==> src/rtl/seq_muldiv_unit.sv <==
// Multicycle signed/unsigned multiply and restoring divide for the Hi/Lo path.
// Latency WIDTH+4 cycles from accept to done (3 on divide-by-zero); start is ignored unless idle.
module seq_muldiv_unit #(
  parameter int WIDTH = 32
) (
  input  logic             i_clk,
  input  logic             i_reset,
  input  logic             i_start,
  input  logic [1:0]       i_op,
  input  logic [WIDTH-1:0] i_a,
  input  logic [WIDTH-1:0] i_b,
  output logic             o_busy,
  output logic             o_done,
  output logic [WIDTH-1:0] o_hi,
  output logic [WIDTH-1:0] o_lo,
  output logic             o_div_zero
);

  localparam int CW = $clog2(WIDTH + 1);

  typedef enum logic [2:0] {
    S_IDLE,
    S_PREP,
    S_CALC,
    S_FIX,
    S_DONE
  } state_t;

  state_t             r_state;
  state_t             w_next;

  logic [1:0]         r_op;
  logic [WIDTH-1:0]   r_a;
  logic [WIDTH-1:0]   r_b;
  logic               r_sign_a;
  logic               r_sign_b;
  logic [CW-1:0]      r_cnt;
  logic [WIDTH-1:0]   r_acc_hi;
  logic [WIDTH-1:0]   r_acc_lo;
  logic [WIDTH-1:0]   r_hi;
  logic [WIDTH-1:0]   r_lo;
  logic               r_div_zero;

  logic               w_is_div;
  logic               w_signed;
  logic               w_b_zero;
  logic               w_neg_a;
  logic               w_neg_b;
  logic [WIDTH-1:0]   w_mag_a;
  logic [WIDTH-1:0]   w_mag_b;
  logic [WIDTH:0]     w_sum;
  logic [WIDTH:0]     w_rem_sh;
  logic               w_ge;
  logic [WIDTH-1:0]   w_rem_sub;
  logic [2*WIDTH-1:0] w_prod;
  logic [WIDTH-1:0]   w_fix_hi;
  logic [WIDTH-1:0]   w_fix_lo;
  logic               w_busy;
  logic               w_done;

  always_ff @(posedge i_clk) begin
    if (i_reset) r_state <= S_IDLE;
    else         r_state <= w_next;
  end

  assign w_is_div = r_op[1];
  assign w_signed = ~r_op[0];
  assign w_b_zero = (r_b == '0);

  always_comb begin
    w_next = r_state;
    case (r_state)
      S_IDLE: if (i_start) w_next = S_PREP;
      S_PREP: w_next = (w_is_div && w_b_zero) ? S_DONE : S_CALC;
      S_CALC: if (r_cnt == CW'(1)) w_next = S_FIX;
      S_FIX:  w_next = S_DONE;
      S_DONE: w_next = S_IDLE;
      default: w_next = S_IDLE;
    endcase
  end

  always_comb begin
    w_busy = 1'b0;
    w_done = 1'b0;
    case (r_state)
      S_PREP, S_CALC, S_FIX: w_busy = 1'b1;
      S_DONE:                w_done = 1'b1;
      default: ;
    endcase
  end

  assign w_neg_a = w_signed & r_a[WIDTH-1];
  assign w_neg_b = w_signed & r_b[WIDTH-1];
  assign w_mag_a = w_neg_a ? -r_a : r_a;
  assign w_mag_b = w_neg_b ? -r_b : r_b;

  // Multiply: multiplier sits in acc_lo and shifts out as the product shifts in.
  assign w_sum = {1'b0, r_acc_hi} + (r_acc_lo[0] ? {1'b0, r_b} : '0);

  // Divide: partial remainder needs one extra bit before the trial subtract.
  assign w_rem_sh  = {r_acc_hi, r_acc_lo[WIDTH-1]};
  assign w_ge      = (w_rem_sh >= {1'b0, r_b});
  assign w_rem_sub = w_rem_sh[WIDTH-1:0] - r_b;

  assign w_prod = {r_acc_hi, r_acc_lo};

  always_comb begin
    w_fix_hi = r_acc_hi;
    w_fix_lo = r_acc_lo;
    if (w_is_div) begin
      w_fix_lo = (r_sign_a ^ r_sign_b) ? -r_acc_lo : r_acc_lo;
      w_fix_hi = r_sign_a ? -r_acc_hi : r_acc_hi;
    end else if (r_sign_a ^ r_sign_b) begin
      {w_fix_hi, w_fix_lo} = -w_prod;
    end
  end

  always_ff @(posedge i_clk) begin
    if (i_reset) begin
      r_op       <= '0;
      r_a        <= '0;
      r_b        <= '0;
      r_sign_a   <= 1'b0;
      r_sign_b   <= 1'b0;
      r_cnt      <= '0;
      r_acc_hi   <= '0;
      r_acc_lo   <= '0;
      r_hi       <= '0;
      r_lo       <= '0;
      r_div_zero <= 1'b0;
    end else begin
      case (r_state)
        S_IDLE: if (i_start) begin
          r_op       <= i_op;
          r_a        <= i_a;
          r_b        <= i_b;
          r_div_zero <= 1'b0;
        end
        S_PREP: begin
          r_sign_a <= w_neg_a;
          r_sign_b <= w_neg_b;
          r_b      <= w_mag_b;
          r_acc_hi <= '0;
          r_acc_lo <= w_mag_a;
          r_cnt    <= CW'(WIDTH);
          if (w_is_div && w_b_zero) r_div_zero <= 1'b1;
        end
        S_CALC: begin
          r_cnt <= r_cnt - CW'(1);
          if (w_is_div) begin
            r_acc_hi <= w_ge ? w_rem_sub : w_rem_sh[WIDTH-1:0];
            r_acc_lo <= {r_acc_lo[WIDTH-2:0], w_ge};
          end else begin
            r_acc_hi <= w_sum[WIDTH:1];
            r_acc_lo <= {w_sum[0], r_acc_lo[WIDTH-1:1]};
          end
        end
        S_FIX: begin
          r_hi <= w_fix_hi;
          r_lo <= w_fix_lo;
        end
        default: ;
      endcase
    end
  end

  assign o_busy     = w_busy;
  assign o_done     = w_done;
  assign o_hi       = r_hi;
  assign o_lo       = r_lo;
  assign o_div_zero = r_div_zero;

endmodule

==> config.mk <==
export PLATFORM = ihp-sg13g2
export DESIGN_NAME = seq_muldiv_unit
export DESIGN_NICKNAME = d
export VERILOG_FILES = /design/src/rtl/seq_muldiv_unit.sv
export SDC_FILE = /design/constraint.sdc
export NUM_CORES = 1
export LEC_CHECK = 0
export BUFFER_PORTS_ARGS = -buffer_cell sg13g2_buf_2
export CAP_MARGIN = 40
export CORE_MARGIN = 20
export CORE_UTILIZATION = 57
export CTS_CLUSTER_SIZE = 8
export DETAILED_ROUTE_END_ITERATION = 6
export PLACE_DENSITY = 0.81
export SETUP_SLACK_MARGIN = 0.05
export SYNTH_ARGS = -nofsm -noshare
export SYNTH_HDL_FRONTEND = slang
export SYNTH_SLANG_ARGS = --single-unit
==> constraint.sdc <==
create_clock -name i_clk -period 2 [get_ports i_clk]
set_input_delay 0.2 -clock i_clk [delete_from_list [all_inputs] [get_ports i_clk]]
set_output_delay 0.2 -clock i_clk [all_outputs]
set_load 0.05 [all_outputs]
Yosys cells after proc, flatten, opt, wreduce, memory -nomap -nowiden
Index checks and enable logic that the tools add are counted.
Cells by class
  bitwise logic cells: 4
  $add $sub $neg: 8
  reduce and logical (&&, ||, !) cells: 10
  mux-type cells: 26
  eq/ne operators: 9
  order comparisons: 1
Operators with widths (count)
  $mux 32: 13
  $pmux 32 s2: 3
  $neg 32->32: 4
  $neg 64->64: 1
  $add 32x32->33: 1
  $ge 33x32->1: 1
  $logic_not 32->1: 1
  $sub 32x32->32: 1
  $pmux 3 s4: 1
  $pmux 6 s2: 1
  $mux 3: 3
  $ne 2x2->1 const B: 4
  $eq 3x2->1 const B: 2
  $eq 6x1->1 const B: 1
  $reduce_and 3->1: 2
  $sub 6x1->6 const B: 1
  $mux 1: 4
  $reduce_and 2->1: 2
  $reduce_bool 2->1: 2
  $eq 3x1->1 const B: 1
  $eq 3x3->1 const B: 1
  $logic_not 3->1: 1
  $reduce_or 3->1: 1
  $and 1x1->1: 2
  4 further kinds: 4
Word-level totals
  register bits: 206
  word-level logic and storage cells: 70

Longest topological paths before layout
Gate-level depths: netlist of run 1.
  word-level depth: 4
  gate-level depth with buffers: 17
  depth with buffers taken out: 11

Worst setup path after synthesis of run 1
No wires, ideal clock.
  path type: register to register
  from: register r_acc_hi[11]
  to: register r_acc_hi[26]
  arrival time: 1.910 ns
  required time: 1.883 ns
  cell stages (with the launch flop): 18
  period minus slack after synthesis: 2.027 ns
  setup slack: -0.027 ns
  path through: dfrbpq_1 > buf_2 > nand2b_1 > buf_1 > and4_1 > and3_1 > buf_1 > and3_1 > buf_2 > nor4_1 > a221oi_1 > buf_2 > nand4_1 > buf_2 > a21oi_2 > mux2_1 > a221oi_1 > a21o_1
Between the ends
  cells in the longest elaborated chain, start to end: 4
  elaborated cells on any way between the ends: 6
  those cells by class: 2 x add/sub; 1 x order compare; 3 x mux
RTL lines
  start: declaration: line 38  | logic [WIDTH-1:0] r_acc_hi;
  start signal: assignment: line 151  | r_acc_hi <= w_ge ? w_rem_sub : w_rem_sh[WIDTH-1:0];
  start signal: assignment: line 154  | r_acc_hi <= w_sum[WIDTH:1];
  $sub 32x32->32 / $ge 33x32->1 (equally long branches): line 103, 102
  $mux 32: line 151
  $mux 32 (*): line 150  | if (w_is_div) begin
  $pmux 32 s2 (*): line 132  | case (r_state)
Mark *: on every way between the ends. The rest lies on a longest branch, timed or not.
A chain may end at the register's enable or synchronous reset.

Final worst setup path of run 1
  from: register r_acc_hi[21]
  to: register r_acc_hi[29]
Same word-level chain as after synthesis.

==> impl_results.html, run 1 <==
<table>
<tr><th>Metric</th><th>Value</th></tr>
<tr><th colspan="2">Timing</th></tr>
<tr><td>Maximum operating frequency</td><td>~0.44 GHz</td></tr>
<tr><td>Number of setup violations in the final report</td><td>80</td></tr>
<tr><td>Least-Margin Pin Slew</td><td>~450 ps</td></tr>
<tr><td>Count of pins over their slew limit</td><td>0</td></tr>
<tr><td>Worst slew margin</td><td>approximately four fifths</td></tr>
<tr><td>Fraction of the cycle the final worst path needs</td><td>113%</td></tr>
<tr><td>Minimum clock period</td><td>roughly 2300 ps</td></tr>
<tr><td>Unrepaired setup endpoints after global routing</td><td>yes</td></tr>
<tr><td>Worst Skew</td><td>20.9 ps</td></tr>
<tr><td>Pins over their fanout limit</td><td>0</td></tr>
<tr><td>Final setup slack of the worst path</td><td>-263 ps</td></tr>
<tr><td>Hold Fails Final Rpt</td><td>0</td></tr>
<tr><th colspan="2">Critical path</th></tr>
<tr><td>Setup slack of the worst register-to-register path</td><td>-260 ps</td></tr>
<tr><td>Required time of the critical path</td><td>approximately 2200 ps</td></tr>
<tr><td>Critical path start-end classification</td><td>flip-flop to flip-flop</td></tr>
<tr><td>Critical path startpoint category</td><td>flip-flop</td></tr>
<tr><td>Critical path fanouts, max</td><td>4</td></tr>
<tr><td>FF-to-FF End</td><td>r_acc_hi[29]</td></tr>
<tr><td>Top cell by count, worst path</td><td>a221oi_1</td></tr>
<tr><td>Arrival time at the worst endpoint</td><td>around 2500 ps</td></tr>
<tr><td>List of cells traversed by the critical path</td><td>buf_2, nor2b_2, a221oi_1, buf_2, buf_1, nor3_2, a221oi_1, buf_2, nand4_1, or3_2, a221oi_1, nor3_2, xnor2_1, a221oi_1, and2_1</td></tr>
<tr><td>Crit. End Element</td><td>flip-flop</td></tr>
<tr><td>Origin of the critical flop-to-flop path</td><td>r_acc_hi[21]</td></tr>
<tr><td>Slowest stage cell on the critical path</td><td>or3_2</td></tr>
<tr><td>FF-to-FF path depth</td><td>15</td></tr>
<tr><td>Critical Path Max Stage Delay</td><td>between 200 and 300 ps</td></tr>
<tr><th colspan="2">Drt</th></tr>
<tr><td>Number of routed nets with antenna violations</td><td>0</td></tr>
<tr><td>Remaining routing DRC violations</td><td>0</td></tr>
<tr><td>Via count of the routed design</td><td>22000</td></tr>
<tr><td>Post-Route WL</td><td>92000 um</td></tr>
<tr><td>Length of the first detailed-routing pass in iterations</td><td>5</td></tr>
<tr><td>Routed wirelength normalized by instance count</td><td>27.4 um</td></tr>
<tr><td>Number of vias per cell</td><td>6.54</td></tr>
<tr><td>Number of violations reported at the end of detailed-routing iteration 0</td><td>around 2000</td></tr>
<tr><th colspan="2">Final layout</th></tr>
<tr><td>Fin area</td><td>41200 um^2</td></tr>
<tr><td>Register cell area after layout</td><td>~10000 um^2</td></tr>
<tr><td>Number of diodes added for antenna fixing</td><td>0</td></tr>
<tr><td>Multi-input logic area</td><td>approximately 20000 um^2</td></tr>
<tr><td>Fillcell total</td><td>2535</td></tr>
<tr><td>Final #Nets</td><td>roughly 3400</td></tr>
<tr><td>Final Core Density</td><td>73.3%</td></tr>
<tr><td>Syn-to-layout area delta</td><td>25.5%</td></tr>
<tr><td>Fraction of final layout cells with drive strength greater than 1</td><td>between 10 and 15%</td></tr>
<tr><th colspan="2">Place</th></tr>
<tr><td>Post-DP HPWL</td><td>~69000 um</td></tr>
<tr><td>Quantity of I/O buffers inserted on ports</td><td>approximately 140</td></tr>
<tr><td>Placement-stage cell area</td><td>~37000 um^2</td></tr>
<tr><td>Placer congestion estimate</td><td>0.538</td></tr>
<tr><th colspan="2">Flow run</th></tr>
<tr><td># Max-Cap Violations</td><td>0</td></tr>
<tr><th colspan="2">Clock tree</th></tr>
<tr><td>TritonCTS buffer count</td><td>31</td></tr>
<tr><td>TritonCTS clock tree</td><td>built</td></tr>
<tr><td>CTS Sinks</td><td>a little over 200</td></tr>
<tr><td>Clock latency reported for the late side of the worst-skew pair</td><td>320 ps</td></tr>
<tr><td>Max H-tree Level</td><td>2</td></tr>
<tr><td>CTS root buffer</td><td>buf_8</td></tr>
<tr><td>Clk pin slew, worst setup/hold paths</td><td>about 30 ps</td></tr>
<tr><td>Number of buffers inserted by hold repair at cts</td><td>0</td></tr>
<tr><td>Clock tree buffer depth</td><td>3</td></tr>
<tr><th colspan="2">Pwr</th></tr>
<tr><td>Total leakage power</td><td>around 1200 nW</td></tr>
<tr><td>Power per unit of standard cell area</td><td>about 300 nW/um^2</td></tr>
<tr><td>IR drop worst, VDD</td><td>between 8 and 9 mV</td></tr>
<tr><th colspan="2">Floorplanning</th></tr>
<tr><td>Number of well taps</td><td>0</td></tr>
<tr><td>Row count</td><td>between 60 and 70</td></tr>
<tr><td>Core region area</td><td>56100 um^2</td></tr>
<tr><td>Full die area</td><td>just under 80000 um^2</td></tr>
<tr><td>Horizontal die dimension</td><td>280 um</td></tr>
<tr><td>Boundary pin count</td><td>approximately 140</td></tr>
<tr><td>Height of the chip</td><td>between 200 and 300 um</td></tr>
<tr><td>Initial cell density of the core</td><td>58.4%</td></tr>
<tr><th colspan="2">Yosys</th></tr>
<tr><td>Register bit total from synthesis</td><td>206</td></tr>
<tr><td>Average size of a mapped cell</td><td>~13 um^2</td></tr>
<tr><td>Cell type with the highest aggregate area in the netlist</td><td>dfrbpq_1</td></tr>
<tr><td>Count of warnings emitted by yosys</td><td>1</td></tr>
<tr><td>Dominant cells by area after synthesis</td><td>dfrbpq_1 (31%), o21ai_1 (7.1%), nor2_1 (6.4%)</td></tr>
<tr><td>Share of the synthesized area in the top cell type</td><td>between 30% and 40%</td></tr>
<tr><td>Netlist area before placement</td><td>32800 um^2</td></tr>
<tr><td>Top post-synthesis cells by count</td><td>nor2_1 (290), nand2_1 (266), o21ai_1 (257), buf_1 (243), dfrbpq_1 (206)</td></tr>
<tr><td>Synthesized netlist cell count</td><td>between 2000 and 3000</td></tr>
<tr><td>Count leader, synth</td><td>nor2_1</td></tr>
<tr><td>Part of the Yosys area used for sequential elements</td><td>30.8%</td></tr>
<tr><td>Synth Flop Type</td><td>dfrbpq_1</td></tr>
<tr><td>Number of different library cells in the post-synthesis netlist</td><td>38</td></tr>
<tr><th colspan="2">GRT</th></tr>
<tr><td>Initial antenna violation count</td><td>0</td></tr>
<tr><td>Wire length of the first global-routing pass</td><td>approximately 140000 um</td></tr>
<tr><td>Global-route usage over all layers</td><td>14.5%</td></tr>
<tr><td>Overflow left after global routing</td><td>0</td></tr>
<tr><td>Largest net degree at the start of global routing</td><td>9</td></tr>
<tr><td>Number of global-route vias before repair</td><td>about 20000</td></tr>
<tr><th colspan="2">Min path</th></tr>
<tr><td>Hold Path Sink</td><td>r_a[12]</td></tr>
<tr><td>Beginning of the worst hold path</td><td>i_a[12]</td></tr>
<tr><td>Class of the worst hold path</td><td>primary input to flip-flop</td></tr>
<tr><td>Hold depth</td><td>3</td></tr>
<tr><th colspan="2">Status</th></tr>
<tr><td>Failing checks</td><td>setup timing</td></tr>
<tr><td>Result of the run</td><td>finished with violations</td></tr>
</table>
-- what timing repair did --
| action | 4_1_cts | 5_1_grt |
|---|---|---|
| setup buffers | 118 | 50 |
| endpoints found under the hold margin | 0 | 0 |
| cloned | 0 | 0 |
| setup endpoints to repair | 79 | 100 |
| resized for setup | 182 | 131 |
| pin swaps | 105 | 126 |
-- report_power, final --
group          total (mW)  internal [mW]  switching (mW)
clock network        3.52           2.21            1.31
logic                3.17           1.34            1.83
registers            6.01           5.87           0.145
-- state kept, by name, indices dropped and copies added (netlist names) --
signal / count
r_cnt: 6
o_hi: 32
r_sign_b: 1
r_state: 3
r_acc_lo: 32
r_op: 2
r_b: 32
o_div_zero: 1
r_acc_hi: 32
o_lo: 32
r_a: 32
r_sign_a: 1
-- critical path, delay by kind of cell, from the launching register on --
| family | cells | cell delay (ps) |
|---|---|---|
| AND/OR/NAND/NOR | 6 | 800 |
| AO/OA/AOI/OAI | 4 | 590 |
| buffers and inverters | 4 | 440 |
| flip-flops | 1 | 190 |
| XOR/XNOR | 1 | 110 |
-- kinds of logic (layout without fill, tap and decap cells) --
logic type	after synthesis	after routing	share of synthesized area [%]
compound gates	645	645	19.9
xor+xnor	185	185	8.19
buf+inv	427	980	10.2
flops	206	206	30.8
mux	26	26	1.44
other cells	1	206	0.0221
simple gates	1115	1115	29.5
-- per-layer routing --
metal	vias to the layer above	part of all wire, %	wire length [um]	track usage [%]
Metal1	10300	-	-	-
Metal2	10000	47	43000	36.7
Metal3	1629	41	37600	21.5
Metal4	44	12	11200	1.68
Metal5	-	0.27	252	0
-- stage by stage --
step           setup slack, ps  power (mW)  std cells  TNS (ps)  hold slack, ps
3_5_place_dp              -240        8.57       3192     -6830             279
5_1_grt                   -400        13.1       3363    -17800            29.2
4_1_cts                   -133        12.3       3336     -3530            34.1
6_report                  -263        12.7       3363    -11090            59.2
3_3_place_gp              -163        8.47       3192     -3840             277
2_1_floorplan            -11.8        7.80       2810     -27.5             278
-- worst max-delay path by stage --
stage / slack (ps) / depth (start not counted) / to / startpoint
after floorplan: -10 / 16 / r_b[31] / r_b[1]
after global placement: -160 / 14 / r_acc_hi[14] / r_acc_hi[7]
after detailed placement: -240 / 14 / r_acc_hi[14] / r_b[9]
after CTS: -130 / 13 / r_acc_hi[29] / r_acc_hi[21]
after global routing: -400 / 15 / r_acc_hi[27] / r_b[22]
final: -260 / 15 / r_acc_hi[29] / r_acc_hi[21]
-- cell usage in the layout (no fill, tap or decap), drive strengths merged, types with 16 or more instances in the layout --
cell and n:
buf 888, nor2b 50, xor2 44, a21o 46
a221oi 65, inv 92, nand2 270, o21ai 257
a22oi 72, nand4 36, xnor2 141, nor4 35
nor2 291, nand3 91, dfrbpq 206, and2 64
nor3 111, a21oi 205, mux2 26, or3 16
tiehi 206, nand2b 74, or2 32
-- layout make-up --
class | instances | share of cell area (%)
sequential | 206 | 24.6
multi-input combinational | 1971 | 48.7
timing repair buffer | 855 | 18.4
tie | 206 | 3.63
clock buffer | 33 | 3.37
clock inverter | 1 | 0.0176
inverter | 91 | 1.21
No activity file was read; power rests on OpenSTA's default activity.
==> run 2: changes to the inputs <==
Settings changed: SKIP_LAST_GASP set to 1, SLEW_MARGIN set to 20.
==> run 2 against run 1 <==
Compared with the run above: the flow still finishes with violations (setup timing); routed wire length is 0.61% lower; die area stayed put; setup slack better by 22 ps; critical path depth stayed put; total power is 0.32% lower; count of clock-buffer cells in the layout stayed put; global-route usage hardly changed; combinational power hardly changed; critical endpoint unchanged; largest cell class unchanged; highest routed layer unchanged.
==> impl_results.html, run 2 (same netlist as run 1, synthesis figures left out) <==
<table>
<tr><th>Metric</th><th>Value</th></tr>
<tr><th colspan="2">Clock tree</th></tr>
<tr><td>Clk pin slew, worst setup/hold paths</td><td>around 30 ps</td></tr>
<tr><td>Max H-tree Level</td><td>2</td></tr>
<tr><td>TritonCTS buffer count</td><td>31</td></tr>
<tr><td>CTS Sinks</td><td>slightly above 200</td></tr>
<tr><td>TritonCTS clock tree</td><td>built</td></tr>
<tr><td>CTS root buffer</td><td>buf_8</td></tr>
<tr><td>Number of buffers inserted by hold repair at cts</td><td>0</td></tr>
<tr><td>Clock latency reported for the late side of the worst-skew pair</td><td>320 ps</td></tr>
<tr><td>Clock tree buffer depth</td><td>3</td></tr>
<tr><th colspan="2">Pwr</th></tr>
<tr><td>Total leakage power</td><td>between 1000 and 1500 nW</td></tr>
<tr><td>Switching share of power</td><td>25.7%</td></tr>
<tr><td>Fraction of power consumed by combinational cells</td><td>about a quarter</td></tr>
<tr><td>Cell internal pwr</td><td>9.40 mW</td></tr>
<tr><td>Power, Total</td><td>roughly 13 mW</td></tr>
<tr><td>Clock share of power</td><td>about 28%</td></tr>
<tr><td>IR drop worst, VDD</td><td>about 9.3 mV</td></tr>
<tr><td>Power share of the sequential group</td><td>a little under half</td></tr>
<tr><td>Switching power summed over all nets</td><td>3.26 mW</td></tr>
<tr><td>Power per unit of standard cell area</td><td>308 nW/um^2</td></tr>
<tr><th colspan="2">Drt</th></tr>
<tr><td>Remaining routing DRC violations</td><td>0</td></tr>
<tr><td>Number of vias per cell</td><td>between 6 and 7</td></tr>
<tr><td>Length of the first detailed-routing pass in iterations</td><td>5</td></tr>
<tr><td>Routed wirelength normalized by instance count</td><td>~27 um</td></tr>
<tr><td>Number of routed nets with antenna violations</td><td>0</td></tr>
<tr><td>Via count of the routed design</td><td>approximately 22000</td></tr>
<tr><td>Post-Route WL</td><td>between 90000 and 100000 um</td></tr>
<tr><td>Number of violations reported at the end of detailed-routing iteration 0</td><td>2193</td></tr>
<tr><th colspan="2">Final layout</th></tr>
<tr><td>Number of diodes added for antenna fixing</td><td>0</td></tr>
<tr><td>Fillcell total</td><td>2543</td></tr>
<tr><td>Register cell area after layout</td><td>~10000 um^2</td></tr>
<tr><td>Final #Nets</td><td>3438</td></tr>
<tr><td>Syn-to-layout area delta</td><td>25.4%</td></tr>
<tr><td>Multi-input logic area</td><td>between 15000 and 20000 um^2</td></tr>
<tr><td>Fraction of final layout cells with drive strength greater than 1</td><td>14.4%</td></tr>
<tr><td>Most common cell after layout, fill and taps aside</td><td>buf_1</td></tr>
<tr><td>Commonest cells after routing, fill and taps aside</td><td>buf_1 (586), nor2_1 (264), o21ai_1 (257)</td></tr>
<tr><th colspan="2">Floorplanning</th></tr>
<tr><td>Row count</td><td>62</td></tr>
<tr><td>Full die area</td><td>a little under 80000 um^2</td></tr>
<tr><td>Core region area</td><td>between 50000 and 60000 um^2</td></tr>
<tr><td>Number of well taps</td><td>0</td></tr>
<tr><td>Initial cell density of the core</td><td>between 50% and 60%</td></tr>
<tr><td>Height of the chip</td><td>approximately 280 um</td></tr>
<tr><td>Boundary pin count</td><td>136</td></tr>
<tr><td>Horizontal die dimension</td><td>280 um</td></tr>
<tr><th colspan="2">Critical path</th></tr>
<tr><td>Arrival time at the worst endpoint</td><td>approximately 2500 ps</td></tr>
<tr><td>Critical path start-end classification</td><td>flip-flop to flip-flop</td></tr>
<tr><td>Crit. End Element</td><td>flip-flop</td></tr>
<tr><td>Critical path startpoint category</td><td>flip-flop</td></tr>
<tr><td>Critical path fanouts, max</td><td>4</td></tr>
<tr><td>Required time of the critical path</td><td>~2200 ps</td></tr>
<tr><th colspan="2">Timing</th></tr>
<tr><td>Least-Margin Pin Slew</td><td>roughly 470 ps</td></tr>
<tr><td>Minimum clock period</td><td>about 2200 ps</td></tr>
<tr><td>Pins over their fanout limit</td><td>0</td></tr>
<tr><td>Number of setup violations in the final report</td><td>74</td></tr>
<tr><td>Final setup slack of the worst path</td><td>-240 ps</td></tr>
<tr><td>Hold Fails Final Rpt</td><td>0</td></tr>
<tr><td>Fraction of the cycle the final worst path needs</td><td>112%</td></tr>
<tr><td>Worst Skew</td><td>roughly 21 ps</td></tr>
<tr><td>Count of pins over their slew limit</td><td>0</td></tr>
<tr><td>Worst Hold Slack</td><td>between 60 and 70 ps</td></tr>
<tr><td>Worst slew margin</td><td>81.2%</td></tr>
<tr><td>Unrepaired setup endpoints after global routing</td><td>yes</td></tr>
<tr><td>Maximum operating frequency</td><td>between 0.4 and 0.5 GHz</td></tr>
<tr><th colspan="2">Status</th></tr>
<tr><td>Failing checks</td><td>setup timing</td></tr>
<tr><td>Result of the run</td><td>finished with violations</td></tr>
<tr><th colspan="2">Flow run</th></tr>
<tr><td># Max-Cap Violations</td><td>0</td></tr>
<tr><th colspan="2">Place</th></tr>
<tr><td>Placer congestion estimate</td><td>roughly 0.54</td></tr>
<tr><td>Post-DP HPWL</td><td>69400 um</td></tr>
<tr><td>Quantity of I/O buffers inserted on ports</td><td>between 100 and 150</td></tr>
<tr><th colspan="2">GRT</th></tr>
<tr><td>Initial antenna violation count</td><td>0</td></tr>
<tr><td>Wire length of the first global-routing pass</td><td>137000 um</td></tr>
<tr><td>Overflow left after global routing</td><td>0</td></tr>
<tr><td>Largest net degree at the start of global routing</td><td>9</td></tr>
<tr><td>Global-route usage over all layers</td><td>about 15%</td></tr>
<tr><td>Number of global-route vias before repair</td><td>20300</td></tr>
<tr><th colspan="2">Min path</th></tr>
<tr><td>Class of the worst hold path</td><td>primary input to flip-flop</td></tr>
</table>
-- run 2: changes by cell type in the layout (fill, tap and decap cells not counted), moves of 4 or more --
cell	previous run	this run
a21oi_2	47	41
a21oi_1	158	164
buf_2	217	213
buf_1	574	586
-- run 2: final timing paths --
kind | startpoint | end | slack [ps] | cells after the start
hold reg to reg | o_hi[23] | o_hi[23] | 290 | 2
setup / recovery | r_acc_hi[21] | r_acc_hi[29] | -240 | 15
setup reg to reg | r_acc_hi[21] | r_acc_hi[29] | -240 | 15
hold / removal | i_a[12] | r_a[12] | 60 | 3
-- run 2: cell type report --
cell class / instances / share of cell area, %
multi-input combinational: 1971 / 48.6
sequential: 206 / 24.6
timing repair buffer: 862 / 18.5
tie: 206 / 3.64
clock buffer: 33 / 3.38
inverter: 91 / 1.21
clock inverter: 1 / 0.0177
-- run 2: worst max-delay path, cell delays in order, from the launching register on --
cell and delay, ps:
dfrbpq_2 190, buf_2 80, nor2b_2 80, a221oi_1 90
buf_2 120, buf_1 80, nor3_2 40, a221oi_1 170
buf_2 160, nand4_1 160, or3_2 270, a221oi_1 190
nor3_2 130, xnor2_1 120, a221oi_1 150, and2_1 110
-- run 2: repair_timing --
item	4_1_cts	5_1_grt
resized for setup	170	124
endpoints found under the setup margin	79	102
pin swaps	101	124
setup buffers	118	57
-- run 2: routing by layer --
| layer | GRT usage [%] | vias up | part of all wire, % | wire length [um] |
|---|---|---|---|---|
| Metal5 | 0 | - | 0.20 | 182 |
| Metal4 | 1.72 | 35 | 12 | 11400 |
| Metal3 | 21.5 | 1653 | 41 | 37500 |
| Metal2 | 36.8 | 9949 | 46 | 42400 |
| Metal1 | - | 10300 | - | - |
-- run 2: power groups by stage --
stage	clock [mW]	sequential (mW)	combinational (mW)
6_report	3.52	6.01	3.14
5_1_grt	3.64	6.03	3.37
2_1_floorplan	0	5.99	1.81
3_3_place_gp	0	6.04	2.44
3_5_place_dp	0	6.05	2.53
4_1_cts	3.49	6.00	2.84
-- run 2: through the flow --
stage | TNS [ps] | utilization (%) | cell area (um^2) | setup WS (ps) | cells
finish | -9710 | 73.2 | 41100 | -240 | 3370
global route | -19310 | 73.2 | 41100 | -400 | 3370
CTS | -3750 | 71.6 | 40200 | -133 | 3336
detailed placement | -6830 | 66.1 | 37100 | -240 | 3192
global placement | -3840 | 66.1 | 37100 | -163 | 3192
floorplan | -27.5 | - | 34300 | -11.8 | 2810
==> run 3: changes to the inputs <==
Settings changed: CORE_ASPECT_RATIO set to 0.5.
==> run 3 against run 2 <==
Compared with the run above: the run still ends with setup timing unresolved; routed wire length is 2.9% lower; setup slack gained 7.1 ps; first-iteration DRC count shrank 18%; highest routed layer unchanged.
==> impl_results.html, run 3 (same netlist as run 1, synthesis figures left out) <==
<table>
<tr><th>Metric</th><th>Value</th></tr>
<tr><th colspan="2">Status</th></tr>
<tr><td>Result of the run</td><td>finished with violations</td></tr>
<tr><td>Failing checks</td><td>setup timing</td></tr>
<tr><th colspan="2">Pwr</th></tr>
<tr><td>Switching share of power</td><td>approximately a quarter</td></tr>
<tr><td>Power share of the sequential group</td><td>~47%</td></tr>
<tr><td>Total leakage power</td><td>~1200 nW</td></tr>
<tr><td>Fraction of power consumed by combinational cells</td><td>roughly a quarter</td></tr>
<tr><td>Clock share of power</td><td>between 20 and 30%</td></tr>
<tr><td>Power per unit of standard cell area</td><td>314 nW/um^2</td></tr>
<tr><td>Switching power summed over all nets</td><td>3.27 mW</td></tr>
<tr><td>Cell internal pwr</td><td>around 9.6 mW</td></tr>
<tr><td>IR drop worst, VDD</td><td>about 13 mV</td></tr>
<tr><th colspan="2">Drt</th></tr>
<tr><td>Routed wirelength normalized by instance count</td><td>between 20 and 30 um</td></tr>
<tr><td>Via count of the routed design</td><td>~21000</td></tr>
<tr><td>Remaining routing DRC violations</td><td>0</td></tr>
<tr><td>Number of vias per cell</td><td>between 6 and 7</td></tr>
<tr><td>Number of routed nets with antenna violations</td><td>0</td></tr>
<tr><td>Post-Route WL</td><td>a little under 90000 um</td></tr>
<tr><td>Number of violations reported at the end of detailed-routing iteration 0</td><td>1795</td></tr>
<tr><td>Length of the first detailed-routing pass in iterations</td><td>5</td></tr>
<tr><th colspan="2">Timing</th></tr>
<tr><td>Count of pins over their slew limit</td><td>0</td></tr>
<tr><td>Least-Margin Pin Slew</td><td>roughly 450 ps</td></tr>
<tr><td>Final setup TNS</td><td>-6830 ps</td></tr>
<tr><td>Fraction of the cycle the final worst path needs</td><td>112%</td></tr>
<tr><td>Pins over their fanout limit</td><td>0</td></tr>
<tr><td>Maximum operating frequency</td><td>approximately 0.45 GHz</td></tr>
<tr><td>Worst slew margin</td><td>between 80 and 90%</td></tr>
<tr><td>Minimum clock period</td><td>~2200 ps</td></tr>
<tr><td>Hold Fails Final Rpt</td><td>0</td></tr>
<tr><td>Number of setup violations in the final report</td><td>78</td></tr>
<tr><td>Final setup slack of the worst path</td><td>-233 ps</td></tr>
<tr><td>Unrepaired setup endpoints after global routing</td><td>yes</td></tr>
<tr><td>Worst Hold Slack</td><td>~120 ps</td></tr>
<tr><td>Worst Skew</td><td>approximately 21 ps</td></tr>
<tr><th colspan="2">Critical path</th></tr>
<tr><td>Critical Path Max Stage Delay</td><td>220 ps</td></tr>
<tr><td>Critical path startpoint category</td><td>flip-flop</td></tr>
<tr><td>Arrival time at the worst endpoint</td><td>2350 ps</td></tr>
<tr><td>FF-to-FF path depth</td><td>15</td></tr>
<tr><td>Setup slack of the worst register-to-register path</td><td>-230 ps</td></tr>
<tr><td>Critical path fanouts, max</td><td>5</td></tr>
<tr><td>Critical path start-end classification</td><td>flip-flop to flip-flop</td></tr>
<tr><td>Origin of the critical flop-to-flop path</td><td>r_acc_lo[0]</td></tr>
<tr><td>Required time of the critical path</td><td>between 2000 and 2500 ps</td></tr>
<tr><td>Top cell by count, worst path</td><td>nor4_2</td></tr>
<tr><td>FF-to-FF End</td><td>o_hi[8]</td></tr>
<tr><td>Slowest stage cell on the critical path</td><td>xor2_1</td></tr>
<tr><td>List of cells traversed by the critical path</td><td>nor4_2, buf_1, nand4_1, buf_2, nor4_2, nand4_1, buf_2, nor4_2, a21oi_2, buf_1, buf_8, buf_8, a21oi_2, xor2_1, o21ai_1</td></tr>
<tr><td>Crit. End Element</td><td>flip-flop</td></tr>
<tr><th colspan="2">Floorplanning</th></tr>
<tr><td>Height of the chip</td><td>210 um</td></tr>
<tr><td>Boundary pin count</td><td>around 140</td></tr>
<tr><td>Number of well taps</td><td>0</td></tr>
<tr><td>Row count</td><td>44</td></tr>
<tr><td>Core region area</td><td>~56000 um^2</td></tr>
<tr><td>Horizontal die dimension</td><td>between 300 and 400 um</td></tr>
<tr><td>Initial cell density of the core</td><td>about three fifths</td></tr>
<tr><td>Full die area</td><td>between 70000 and 80000 um^2</td></tr>
<tr><th colspan="2">GRT</th></tr>
<tr><td>Wire length of the first global-routing pass</td><td>~130000 um</td></tr>
<tr><td>Global-route usage over all layers</td><td>about 14%</td></tr>
<tr><td>Number of global-route vias before repair</td><td>about 20000</td></tr>
<tr><td>Overflow left after global routing</td><td>0</td></tr>
<tr><td>Initial antenna violation count</td><td>0</td></tr>
<tr><td>Largest net degree at the start of global routing</td><td>9</td></tr>
<tr><th colspan="2">Clock tree</th></tr>
<tr><td>CTS Sinks</td><td>approximately 210</td></tr>
<tr><td>Clock latency reported for the late side of the worst-skew pair</td><td>between 200 and 300 ps</td></tr>
<tr><td>TritonCTS buffer count</td><td>31</td></tr>
<tr><td>TritonCTS clock tree</td><td>built</td></tr>
<tr><td>Max H-tree Level</td><td>2</td></tr>
<tr><td>Clk pin slew, worst setup/hold paths</td><td>30 ps</td></tr>
<tr><td>Clock tree buffer depth</td><td>3</td></tr>
<tr><td>Number of buffers inserted by hold repair at cts</td><td>0</td></tr>
<tr><td>CTS root buffer</td><td>buf_16</td></tr>
<tr><th colspan="2">Min path</th></tr>
<tr><td>Class of the worst hold path</td><td>primary input to flip-flop</td></tr>
<tr><td>Hold Path Sink</td><td>r_op[1]</td></tr>
<tr><td>Hold depth</td><td>3</td></tr>
<tr><td>Beginning of the worst hold path</td><td>i_op[1]</td></tr>
<tr><th colspan="2">Place</th></tr>
<tr><td>Post-DP HPWL</td><td>around 67000 um</td></tr>
<tr><td>Placer congestion estimate</td><td>0.541</td></tr>
<tr><td>Quantity of I/O buffers inserted on ports</td><td>~140</td></tr>
<tr><th colspan="2">Flow run</th></tr>
<tr><td># Max-Cap Violations</td><td>0</td></tr>
<tr><th colspan="2">Final layout</th></tr>
<tr><td>Fillcell total</td><td>roughly 2500</td></tr>
<tr><td>Syn-to-layout area delta</td><td>24.9%</td></tr>
<tr><td>Commonest cells after routing, fill and taps aside</td><td>buf_1 (539), nor2_1 (261), o21ai_1 (257)</td></tr>
<tr><td>Fraction of final layout cells with drive strength greater than 1</td><td>between 15 and 20%</td></tr>
<tr><td>Final #Nets</td><td>about 3400</td></tr>
<tr><td>Most common cell after layout, fill and taps aside</td><td>buf_1</td></tr>
<tr><td>Number of diodes added for antenna fixing</td><td>0</td></tr>
</table>
-- run 3: cell count changes in the layout (fill, tap and decap cells not counted), sizes merged --
cell,before,now
buf,895,860
-- run 3: area by class of cell --
| type | count | area, um^2 | area share (%) |
|---|---|---|---|
| clock buffers | 33 | 1500 | 3.65 |
| clock inverters | 1 | 7.26 | 0.0177 |
| repair buffers | 827 | 7320 | 17.9 |
| flip-flops and latches | 206 | 10100 | 24.7 |
| inverters | 91 | 503 | 1.23 |
| tie cells | 206 | 1500 | 3.65 |
| multi-input cells | 1971 | 20000 | 48.9 |
-- run 3: how the worst max path moves through the flow --
stage / cells after the start / slack [ps] / from / to
2_1_floorplan: 16 / -10 / r_b[1] / r_b[31]
4_1_cts: 13 / -100 / r_acc_lo[1] / o_hi[23]
3_3_place_gp: 13 / -210 / r_acc_lo[0] / o_hi[25]
3_5_place_dp: 13 / -250 / r_acc_lo[0] / o_hi[25]
5_1_grt: 15 / -370 / r_acc_lo[0] / o_lo[22]
6_report: 15 / -230 / r_acc_lo[0] / o_hi[8]
-- run 3: layer usage --
metal / routed length [um] / share of wire [%] / up-vias / global-route usage [%]
Metal1: - / - / 10200 / -
Metal3: 36100 / 41 / 1474 / 20.6
Metal2: 43100 / 49 / 9718 / 34.9
Metal4: 9140 / 10 / 53 / 0.958
Metal5: 492 / 0.55 / - / 0.137
-- run 3: power by group through the flow --
stage | Clock [mW] | Combinational, mW | Sequential [mW]
finish | 3.75 | 3.09 | 6.02
global placement | 0 | 2.45 | 6.04
global route | 3.89 | 3.32 | 6.03
detailed placement | 0 | 2.52 | 6.05
CTS | 3.73 | 2.80 | 6.01
floorplan | 0 | 1.81 | 5.99
-- run 3: repair_timing --
| action | CTS | global route |
|---|---|---|
| endpoints found under the setup margin | 84 | 117 |
| hold endpoints to repair | 0 | 0 |
| resized for setup | 177 | 120 |
| pin swaps | 104 | 131 |
| setup buffers | 91 | 47 |
-- run 3: metrics by stage --
step                total power [mW]  utilization (%)  setup slack, ps  instances  cell area (um^2)
CTS                             12.5             71.3             -104       3319             40200
floorplan                       7.80                -            -11.8       2810             34300
global placement                8.49             65.9             -208       3196             37100
global route                    13.2             72.7             -368       3335             41000
finish                          12.9             72.7             -233       3335             41000
detailed placement              8.56             65.9             -248       3196             37100
-- run 3: critical path, delay by kind of cell (launching register included) --
family / cells / cell delay [ps]
buf+inv: 6 / 620
flops: 1 / 190
simple gates: 5 / 700
compound gates: 3 / 350
xor+xnor: 1 / 220
